**src/rtl/qru_iter.sv**
```systemverilog
// qru_iter -- iterative quotient/remainder unit (RV32M DIV/DIVU/REM/REMU,
// generalised to XLEN bits). Restoring radix-2 division, one quotient bit
// per iteration, followed by a sign-fix cycle.
//
// Ports:
//   clk, rst_n          clock, asynchronous active-low reset
//   in_valid/in_ready   operand handshake (ready only in IDLE)
//   a, b                dividend, divisor
//   qructl              func3[1:0]: 00 DIV, 01 DIVU, 10 REM, 11 REMU
//   out_valid/out_ready result handshake
//   qrures              quotient or remainder, held until next result
//   busy                high whenever the FSM is not IDLE
//   kill                abort (present only with QRU_KILL_EN)
//
// Optional feature macro: QRU_KILL_EN.
//
// Latency: the first division step is taken on the accept edge from the
// freshly decoded operands, so CALC finishes the remaining XLEN-1 steps,
// FIX registers the result, and out_valid rises XLEN+1 cycles after accept.
// Divide-by-zero and signed overflow go straight to DONE (1 cycle).
module qru_iter #(
  parameter int XLEN  = 32,
  parameter int CNT_W = $clog2(XLEN) + 1
) (
  input  logic            clk,
  input  logic            rst_n,
  input  logic            in_valid,
  output logic            in_ready,
  input  logic [XLEN-1:0] a,
  input  logic [XLEN-1:0] b,
  input  logic [1:0]      qructl,
  output logic            out_valid,
  input  logic            out_ready,
  output logic [XLEN-1:0] qrures,
  output logic            busy
`ifdef QRU_KILL_EN
  ,
  input  logic            kill
`endif
);

  typedef enum logic [1:0] {IDLE, CALC, FIX, DONE} state_t;

  state_t            state, state_nxt;
  logic [CNT_W-1:0]  cnt;
  logic [XLEN:0]     rem;
  logic [XLEN-1:0]   quo, dvs;
  logic              op_rem, qsgn, rsgn;

  logic kill_i;
`ifdef QRU_KILL_EN
  assign kill_i = kill;
`else
  assign kill_i = 1'b0;
`endif

  // operand decode
  logic            sgn_op, b_zero, ovf, special, accept;
  logic [XLEN-1:0] abs_a, abs_b, spec_res;

  assign sgn_op  = ~qructl[0];
  assign abs_a   = (sgn_op & a[XLEN-1]) ? -a : a;
  assign abs_b   = (sgn_op & b[XLEN-1]) ? -b : b;
  assign b_zero  = (b == '0);
  assign ovf     = sgn_op & (a == {1'b1, {(XLEN-1){1'b0}}}) & (b == '1);
  assign special = b_zero | ovf;
  assign accept  = in_valid & in_ready;
  assign spec_res = b_zero ? (qructl[1] ? a : '1) : (qructl[1] ? '0 : a);

  // one restoring step; in IDLE it runs on the incoming operands so the
  // accept edge already performs iteration 1
  logic [XLEN:0]   st_rem, rem_nxt;
  logic [XLEN-1:0] st_quo, st_dvs, quo_nxt;
  logic [XLEN+1:0] shl, diff;

  always_comb begin
    st_rem = rem;
    st_quo = quo;
    st_dvs = dvs;
    if (state == IDLE) begin
      st_rem = '0;
      st_quo = abs_a;
      st_dvs = abs_b;
    end
    shl     = {st_rem, st_quo[XLEN-1]};
    diff    = shl - {2'b00, st_dvs};
    rem_nxt = diff[XLEN+1] ? shl[XLEN:0] : diff[XLEN:0];
    quo_nxt = {st_quo[XLEN-2:0], ~diff[XLEN+1]};
  end

  logic [XLEN-1:0] q_fix, r_fix;
  assign q_fix = qsgn ? -quo : quo;
  assign r_fix = rsgn ? -rem[XLEN-1:0] : rem[XLEN-1:0];

  // next state / outputs
  always_comb begin
    state_nxt = state;
    in_ready  = 1'b0;
    out_valid = 1'b0;
    busy      = 1'b1;
    case (state)
      IDLE: begin
        in_ready = 1'b1;
        busy     = 1'b0;
        if (accept) state_nxt = special ? DONE : CALC;
      end
      CALC: if (cnt == CNT_W'(XLEN-1)) state_nxt = FIX;
      FIX:  state_nxt = DONE;
      DONE: begin
        out_valid = 1'b1;
        if (out_ready) state_nxt = IDLE;
      end
      default: state_nxt = IDLE;
    endcase
    if (kill_i && state != IDLE) state_nxt = IDLE;
  end

  always_ff @(posedge clk or negedge rst_n) begin
    if (!rst_n) begin
      state  <= IDLE;
      cnt    <= '0;
      rem    <= '0;
      quo    <= '0;
      dvs    <= '0;
      op_rem <= 1'b0;
      qsgn   <= 1'b0;
      rsgn   <= 1'b0;
      qrures <= '0;
    end else begin
      state <= state_nxt;
      case (state)
        IDLE: if (accept) begin
          op_rem <= qructl[1];
          qsgn   <= sgn_op & (a[XLEN-1] ^ b[XLEN-1]);
          rsgn   <= sgn_op & a[XLEN-1];
          dvs    <= abs_b;
          rem    <= rem_nxt;
          quo    <= quo_nxt;
          cnt    <= CNT_W'(1);
          if (special) qrures <= spec_res;
        end
        CALC: if (!kill_i) begin
          rem <= rem_nxt;
          quo <= quo_nxt;
          cnt <= cnt + 1'b1;
        end
        FIX: if (!kill_i) qrures <= op_rem ? r_fix : q_fix;
        default: ;
      endcase
    end
  end

endmodule

```
**config.mk**
```make
export PLATFORM = asap7
export DESIGN_NAME = qru_iter
export DESIGN_NICKNAME = d
export VERILOG_FILES = /design/src/rtl/qru_iter.sv
export SDC_FILE = /design/constraint.sdc
export NUM_CORES = 1
export LEC_CHECK = 0
export BUFFER_PORTS_ARGS = -buffer_cell BUFx2_ASAP7_75t_R
export CAP_MARGIN = 40
export CORE_MARGIN = 1
export CORE_UTILIZATION = 30
export CORNER = TC
export CTS_BUF_LIST = BUFx16f_ASAP7_75t_R
export DETAILED_ROUTE_END_ITERATION = 10
export GPL_TIMING_DRIVEN = 0
export HOLD_SLACK_MARGIN = 6.0
export PLACE_DENSITY = 0.57
export SYNTH_ARGS = -nofsm -noshare
export SYNTH_HDL_FRONTEND = slang
export SYNTH_SLANG_ARGS = --single-unit
```
**constraint.sdc**
```tcl
# times in ps, capacitances in fF
create_clock -name clk -period 565 [get_ports clk]
set_input_delay 141.25 -clock clk [delete_from_list [all_inputs] [get_ports clk]]
set_output_delay 141.25 -clock clk [all_outputs]
set_load 3 [all_outputs]
```
==> summary.txt, run 1 <==
Yosys
  • Library cells used by synthesis: 44
  • Ys flop type: DFFASRHQNx1
  • Synth Instances: 1656
  • Largest family of logic cells by synthesized area: compound AO/OA/AOI/OAI gates
  • #FFs+latches synth: 140
  • Synthesized-area fraction occupied by adder cells: between 2 and 3%
  • Simple-gate share of the synthesized area: 22.6%
  • Async set-or-reset flop fraction in the synthesized netlist: 100%
  • Sequential area share after synthesis: about a quarter
  • Complex-gate fraction of the synthesized area: 29.8%
  • Post-synthesis xor/xnor area fraction: 11.9%
  • Cell area after synthesis: 209 um^2
  • Mean Syn Cell Area: 0.126 um^2
  • Yosys warns: 1

CTS
  • Max Buffers Root-to-Sink: 2
  • Root buffer cell: BUFx16f
  • # clock sinks: 140
  • CTS buffer count: 17
  • Clock Latency Late Sink: 65 ps
  • CTS Hold Bufs: 0
  • CTS tree: done
  • Clk pin slew, worst setup/hold paths: 13 ps
  • H-tree Lvls: 4

Status
  • Status: finished with violations
  • Failing checks: negative setup slack

STA
  • Finish-stage setup viols: 32
  • Setup WS post-layout: -13.4 ps
  • Relative slew slack: 60.0%
  • Final min period: 578 ps
  • Crit share post-route: 102%
  • RSZ-0062 raised after global routing: yes
  • Final hold vios: 0
  • WHS: 56.9 ps
  • Slew Limit Fails: 0
  • Max Freq: 1.73 GHz
  • Layout Skew: about 8.1 ps
  • Slew of the pin with the lowest slew margin: 128 ps

Pwr
  • Cell Pwr Density: 15700 nW/um^2
  • Clock Power Share: 9.2%
  • Sequential Power Share: 18.8%
  • Pleak: 185 nW
  • Switching pwr: 1.62 mW
  • P_int: 2.18 mW
  • Switching Fraction: 42.7%
  • Power, Total: ~3.8 mW
  • Maximum vdd drop: 5410 uV
  • Logic pwr share: between 70 and 80%

Cells and area
  • Fill cells: 3338
  • Synthesis-to-finish area growth: 16.0%
  • Most common cell after layout, fill and taps aside: BUFx2
  • Nets: 2023
  • Fin cells: 2208
  • Layout cell share with drive strength beyond 1: 42.0%
  • Most frequent cells in the layout: 175 x BUFx2, 173 x AO21x1, 150 x INVx1
  • N_diodes: 0
  • Cell area after layout: around 240 um^2

Placement
  • Detailed Place HPWL: 5200 um
  • Cell Count Post-Placement: 2139
  • Port-buffer cells: around 100
  • Area after DPL: ~230 um^2
  • Setup WS pre-CTS: -124 ps
  • GP Congestion: 0.617

Setup path
  • Critical Path AT: approximately 600 ps
  • Crit-path max FO: 7
  • WS Path Type: in2reg
  • Critical Path RT: about 600 ps
  • Crit start category: input port
  • Family with the most delay on the worst path: simple AND/OR/NAND/NOR gates
  • CP bufs+invs: 3
  • Crit-path cells: BUFx12f > OR5x1 > OR4x1 > BUFx6f > OR5x1 > OA211x2 > OA211x2 > AND3x1 > AO221x1 > AOI221x1 > AO21x2 > AND2x4 > BUFx6f > AND3x1 > AO221x2
  • Crit end category: flop
  • Largest stage delay, worst path: 57 ps
  • Slowest cell on the critical path: OR5x1

Floorplanning
  • Initial core utilization: 30.3%
  • Die height: roughly 28 um
  • IO Count: between 100 and 150
  • Die X: 28.4 um
  • # rows: 97
  • Die Area: just over 800 um^2
  • Core region area: 689 um^2

Global route
  • Largest net degree at the start of global routing: 40
  • GRT Resource Usage Total: 9.67%
  • First-pass GRT wire length: 9500 um
  • GR Overflow Total: 0
  • Number of global-route vias before repair: 15.6k

Drt
  • Routed WL: 6580 um
  • DRC viols: 0
  • First-iteration detailed-routing DRC count: 449
  • Vias per Instance: slightly above 8
  • Vias: 18.0k
  • WL per Instance: between 2 and 3 um
  • Detailed Routing Iterations Pass 1: 4
  • Post-detailed-route count of antenna-violating nets: 0

Flow run
  • Number of max-cap violations: 0

Worst hold path
  • Hold crit path type: reg2reg
[layer usage]
layer	GRT usage, %	vias up	wire [um]
M1	-	6362	-
M2	23.9	10210	2630
M3	18.8	1264	3100
M4	2.76	123	711
M5	1.61	4	128
M6	0.0308	2	2
M7	0.0697	-	5
[worst register-to-register path: cells and delay by family, from the launching register on]
kind,cells,stage delay [ps]
simple gates,6,183
compound gates,5,108
flops,1,55
buf+inv,7,205
[power groups by stage]
stage,clock network [mW],registers (mW),logic (mW)
floorplan,0,0.672,2.27
global placement,0,0.713,2.60
detailed placement,0,0.714,2.63
CTS,0.349,0.708,2.71
global route,0.360,0.723,2.83
finish,0.348,0.712,2.73
[cells in the mapped netlist (5+ instances only)]
cell,count,area share [%]
AO21x1,175,7.3
INVx1,147,3.1
DFFASRHQNx1,140,25
XNOR2x2,129,9.9
AND3x1,120,5.0
OA21x2,119,5.8
BUFx2,107,3.7
AND2x2,91,3.8
NAND2x1,64,2.7
OAI21x1,54,3.0
OR3x1,53,2.2
MAJx2,44,2.8
OA211x2,44,2.5
AOI21x1,42,2.3
AND4x1,41,2.0
NOR2x1,37,1.6
OR4x1,34,1.7
OR2x2,33,1.4
XOR2x2,26,2.0
AO221x1,20,1.4
AO32x1,20,1.1
OA31x2,17,1.8
AOI221x1,12,1.2
OAI22x1,10,0.70
AO221x2,9,0.69
NOR3x1,9,0.69
AND5x1,8,0.45
OR5x1,7,0.39
AOI211x1,6,0.50
BUFx6f,6,0.42
NAND3x1,6,0.46
AO31x2,5,0.56
[sequential cells by signal, indices dropped and copies added, names as in the netlist]
register  count
dvs          32
rsgn          1
qsgn          1
quo          32
cnt           6
op_rem        1
qrures       32
state         2
rem          33
[final cells by class]
type                    instances  area, um^2  area share (%)
multi-input cells            1251         141            58.1
inverters                     147        6.43            2.66
clock inverters                14       0.831           0.343
plain buffers                 117        10.0            4.13
tie cells                     140        6.12            2.53
flip-flops and latches        140        53.1            21.9
well taps                     243        7.09            2.93
clock buffers                  17        5.45            2.25
repair buffers                139        12.5            5.14
[logic make-up after synthesis]
group | count (synthesis)
AOI/OAI and AO/OA | 545
and+or+nand+nor | 507
xor gates and xnor gates | 155
DFF | 140
adders and majority gates | 44
buffers and inverters | 264
other | 1
[worst paths after layout]
path	from	endpoint	slack, ps	cells past startpoint
max	b[2]	rem[29]	-13	15
min	qrures[15]	qrures[15]	57	1
max reg2reg	state[0]	rem[24]	-9	18
min reg2reg	qrures[15]	qrures[15]	57	1
max in group asynchronous	rst_n	dvs[21]	329	3
min in group asynchronous	rst_n	qrures[6]	93	1
[through the flow]
step	utilization (%)	TNS, ps
5_1_grt	35.1	-524
4_1_cts	35.0	-65.5
6_report	35.1	-248
2_1_floorplan	-	-1570
3_3_place_gp	33.3	-5936
3_5_place_dp	33.5	-6211
[repair_timing]
item / in CTS / in global routing
gates cloned: 2 / 0
setup endpoints to repair: 62 / 51
setup buffers: 33 / 3
gates resized for setup: 49 / 13
pin swaps: 33 / 17
No activity file was read; power rests on OpenSTA's default activity.
==> run 2, diff against run 1 <==
--- a/config.mk
+++ b/config.mk
@@ -12,7 +12,6 @@
 export CORNER = TC
 export CTS_BUF_LIST = BUFx16f_ASAP7_75t_R
 export DETAILED_ROUTE_END_ITERATION = 10
-export GPL_TIMING_DRIVEN = 0
 export HOLD_SLACK_MARGIN = 6.0
 export PLACE_DENSITY = 0.57
 export SYNTH_ARGS = -nofsm -noshare
==> summary.txt, run 2 (synthesis results as in run 1) <==
Setup path
  • Critical Path AT: roughly 610 ps
  • Crit-path max FO: 23
  • Crit end category: flop
  • Crit start category: input port
  • WS Path Type: in2reg
  • Critical Path RT: 604 ps

Global route
  • Number of global-route vias before repair: ~15k
  • First-pass GRT wire length: between 8000 and 9000 um
  • GRT Resource Usage Total: 8.70%
  • Largest net degree at the start of global routing: 97
  • GR Overflow Total: 0

Drt
  • Routed WL: 5890 um
  • Vias per Instance: 7.74
  • WL per Instance: between 2 and 3 um
  • First-iteration detailed-routing DRC count: 381
  • Post-detailed-route count of antenna-violating nets: 0
  • DRC viols: 0
  • Detailed Routing Iterations Pass 1: 4
  • Vias: 17.8k

Placement
  • Setup WS pre-CTS: -76.4 ps
  • Port-buffer cells: between 100 and 150
  • Detailed Place HPWL: 4480 um
  • GP Congestion: 0.584
  • Area after DPL: 242 um^2

STA
  • Final min period: 570 ps
  • Max Freq: 1.75 GHz
  • Final hold vios: 0
  • Layout Skew: 9.15 ps
  • Sum Neg Setup Slack: -33.9 ps
  • Finish-stage setup viols: 13
  • WHS: 56.6 ps
  • Setup WS post-layout: -5.48 ps
  • Slew of the pin with the lowest slew margin: 218 ps
  • Slew Limit Fails: 0
  • RSZ-0062 raised after global routing: yes
  • Relative slew slack: 31.9%
  • Crit share post-route: 101%

CTS
  • CTS tree: done
  • H-tree Lvls: 4
  • Clk pin slew, worst setup/hold paths: 12 ps
  • Root buffer cell: BUFx16f
  • CTS buffer count: 17
  • Max Buffers Root-to-Sink: 2
  • Clock Latency Late Sink: ~66 ps
  • # clock sinks: between 100 and 150
  • CTS Hold Bufs: 0

Worst hold path
  • Hold crit path type: reg2reg

Cells and area
  • N_diodes: 0
  • Max reg flops: 33
  • Fill cells: 3419
  • Nets: 2111
  • Cell area after layout: about 250 um^2
  • Layout cell share with drive strength beyond 1: 44.4%
  • Biggest register: rem
  • Footprint of the multi-input gates: 141 um^2
  • Most frequent cells in the layout: 215 x BUFx3, 174 x AO21x1, 146 x INVx1
  • Synthesis-to-finish area growth: 20.0%
  • Register area: about 53 um^2
  • Most common cell after layout, fill and taps aside: BUFx3

Floorplanning
  • Die X: 28.4 um
  • Core region area: 689 um^2
  • IO Count: 105
  • Die height: 28.4 um
  • Initial core utilization: between 30 and 40%
  • # rows: 97
  • Die Area: 805 um^2

Pwr
  • Pleak: 197 nW
  • Cell Pwr Density: 15600 nW/um^2
  • Maximum vdd drop: between 4000 and 5000 uV

Status
  • Failing checks: negative setup slack
  • Status: finished with violations

Flow run
  • Number of max-cap violations: 0
[run 2: final timing paths]
| kind | to | start | cells after the start | slack (ps) |
|---|---|---|---|---|
| setup reg to reg | rem[9] | state[1] | 14 | 17 |
| min in group asynchronous | qrures[4] | rst_n | 1 | 93 |
| hold reg to reg | qrures[27] | qrures[27] | 1 | 57 |
| setup / recovery | rem[9] | b[4] | 14 | -5 |
| max in group asynchronous | rem[30] | rst_n | 2 | 332 |
| hold / removal | qrures[27] | qrures[27] | 1 | 57 |
[run 2: layer usage]
layer	wire, um	part of all wire [%]	global-route usage [%]	vias up
M7	0	0	0	-
M6	0	0	0	0
M5	117	2.0	2.09	0
M4	554	9.4	1.72	81
M3	2730	46	16.3	1076
M2	2490	42	22.4	10083
M1	-	-	-	6540
[run 2: layout make-up]
| type | count | share of cell area (%) |
|---|---|---|
| clock buffers | 17 | 2.18 |
| clock inverters | 15 | 0.489 |
| well taps | 243 | 2.83 |
| multi-input cells | 1253 | 56.3 |
| inverters | 147 | 2.57 |
| flip-flops and latches | 140 | 21.2 |
| tie cells | 140 | 2.45 |
| repair buffers | 342 | 12.0 |
[run 2: timing repair]
item	CTS	global route
gates cloned	0	3
setup buffers	0	7
resized for setup	2	16
endpoints found under the setup margin	10	25
pin swaps	0	8
[run 2: where the power goes]
group          total, mW  switching (mW)  internal [mW]
logic               2.81            1.27           1.54
clock network      0.364           0.148          0.216
registers          0.720           0.192          0.529
[run 2: worst max-delay path, stage by stage]
cell	delay, ps
BUFx6f	13
OR5x1	56
OR4x1	53
OR5x1	48
OA211x2	42
OA211x2	39
AND3x1	22
AO221x1	31
AOI221x1	19
BUFx3	24
NAND3x2	18
NAND2x2	21
BUFx6f	29
AO221x2	39
[run 2: stage by stage]
step,util [%],total power [mW],instances
floorplan,-,2.94,1795
global placement,35.1,3.45,2255
detailed placement,35.1,3.47,2255
global route,36.3,4.04,2297
CTS,36.1,3.85,2287
finish,36.3,3.90,2297
==> run 3, diff against run 2 <==
--- a/config.mk
+++ b/config.mk
@@ -7,13 +7,15 @@
 export LEC_CHECK = 0
 export BUFFER_PORTS_ARGS = -buffer_cell BUFx2_ASAP7_75t_R
 export CAP_MARGIN = 40
+export CORE_ASPECT_RATIO = 1.1
 export CORE_MARGIN = 1
 export CORE_UTILIZATION = 30
 export CORNER = TC
 export CTS_BUF_LIST = BUFx16f_ASAP7_75t_R
 export DETAILED_ROUTE_END_ITERATION = 10
 export HOLD_SLACK_MARGIN = 6.0
-export PLACE_DENSITY = 0.57
+export PLACE_DENSITY = 0.55
+export SKIP_LAST_GASP = 1
 export SYNTH_ARGS = -nofsm -noshare
 export SYNTH_HDL_FRONTEND = slang
 export SYNTH_SLANG_ARGS = --single-unit
==> constraint.sdc (replaced) <==
# times in ps, capacitances in fF
create_clock -name clk -period 713 [get_ports clk]
set_input_delay 178.25 -clock clk [delete_from_list [all_inputs] [get_ports clk]]
set_output_delay 178.25 -clock clk [all_outputs]
set_load 3 [all_outputs]
==> summary.txt, run 3 (synthesis results as in run 1) <==
CTS
  • Root buffer cell: BUFx16f
  • Clock Latency Late Sink: 67 ps
  • Clk pin slew, worst setup/hold paths: around 12 ps
  • CTS Hold Bufs: 0
  • Postcts setup bufs: 0
  • H-tree Lvls: 4
  • Max Buffers Root-to-Sink: 2
  • CTS resizes: 0
  • # clock sinks: 140
  • CTS buffer count: 17
  • CTS tree: done

Floorplanning
  • Die height: 29.7 um
  • # rows: approximately 100
  • Core region area: 692 um^2
  • Die X: around 27 um
  • Initial core utilization: a little under a third
  • IO Count: between 100 and 150
  • Die Area: 805 um^2

STA
  • Sum Neg Setup Slack: 0 ps
  • WHS: 57.1 ps
  • RSZ-0062 raised after global routing: no
  • Layout Skew: 9.90 ps
  • Final min period: 649 ps
  • Final hold vios: 0
  • Setup WS post-layout: between 60 and 70 ps
  • Slew of the pin with the lowest slew margin: 249 ps
  • Relative slew slack: 22.2%
  • Finish-stage setup viols: 0
  • Max Freq: 1.54 GHz
  • Slew Limit Fails: 0
  • Crit share post-route: 91.0%

Cells and area
  • Footprint of the multi-input gates: 140 um^2
  • N_diodes: 0
  • Most frequent cells in the layout: 175 x AO21x1, 146 x INVx1, 140 x DFFASRHQNx1, 140 x TIEHIx1, 129 x XNOR2x2
  • Synthesis-to-finish area growth: 11.2%
  • Most common cell after layout, fill and taps aside: AO21x1
  • Layout cell share with drive strength beyond 1: between 30% and 40%
  • Max reg flops: 33
  • Nets: 1915
  • Register area: 53.1 um^2
  • Fin cells: 2114
  • Fill cells: approximately 3.3k
  • Biggest register: rem

Setup path
  • Crit end category: flop
  • Crit start category: input port
  • Critical Path AT: 688 ps
  • Crit-path max FO: 21
  • Reg-to-Reg Start: state[1]
  • Crit. Startpoint: b[4]
  • WS Path Type: in2reg
  • Critical Path RT: 752 ps

Global route
  • Number of global-route vias before repair: 14.6k
  • First-pass GRT wire length: 8400 um
  • GR Overflow Total: 0
  • GRT Resource Usage Total: 8.35%
  • Largest net degree at the start of global routing: 106

Status
  • Status: finished, final reports clean

Placement
  • Detailed Place HPWL: 4170 um
  • Cell Count Post-Placement: around 2.1k
  • Port-buffer cells: 104
  • GP Congestion: 0.567
  • Setup WS pre-CTS: approximately 9.3 ps

Drt
  • DRC viols: 0
  • Post-detailed-route count of antenna-violating nets: 0
  • First-iteration detailed-routing DRC count: 457
  • Vias: 16.8k
  • Routed WL: 5630 um
  • Vias per Instance: ~7.9
  • WL per Instance: 2.66 um
  • Detailed Routing Iterations Pass 1: 4

Worst hold path
  • Hold crit path type: reg2reg
  • Worst Hold Launch: qrures[19]

Pwr
  • Cell Pwr Density: 12300 nW/um^2
  • Pleak: 168 nW
  • Maximum vdd drop: 4190 uV
  • Power, Total: around 2.9 mW

Flow run
  • Number of max-cap violations: 0
-- run 3: where the power goes --
part,leakage (nW),total (mW),internal (mW),switching (mW)
Clock,10.1,0.288,0.171,0.117
Sequential,24.7,0.576,0.419,0.158
Combinational,133,1.99,1.05,0.939
-- run 3: final cells by class --
cell class,count,area share (%)
clock inverters,15,0.528
multi-input cells,1251,60.4
inverters,147,2.78
tie cells,140,2.64
flip-flops and latches,140,22.9
repair buffers,148,5.22
well taps,256,3.22
clock buffers,17,2.35
-- run 3: worst max-delay path: stages --
cell and delay [ps]:
BUFx2 16, OR5x1 62, OR4x1 72, OR5x1 54, OA211x2 40, OA211x2 42
AND3x1 22, AO221x1 30, AOI221x1 24, NAND3x1 27, NAND2x2 38, BUFx6f 34
AO221x2 37
-- run 3: layer usage --
layer | global-route usage (%) | routed length (um) | vias to the layer above
M1 | - | - | 6147
M2 | 21.4 | 2430 | 9635
M3 | 15.5 | 2600 | 923
M4 | 2.03 | 489 | 67
M5 | 2.03 | 107 | 0
M6 | 0 | 0 | 0
M7 | 0 | 0 | -
-- run 3: stage by stage --
step	util [%]	instance area (um^2)
floorplan	-	215
finish	33.5	232
detailed placement	32.6	225
global placement	32.6	225
global route	33.5	232
CTS	33.5	232
-- run 3: final timing paths --
kind,end,depth (start not counted),slack [ps]
setup / recovery,rem[9],13,64
hold / removal,qrures[19],1,57
setup reg to reg,rem[9],13,116
hold reg to reg,qrures[19],1,57
max in group asynchronous,dvs[31],2,430
min in group asynchronous,qrures[6],1,137
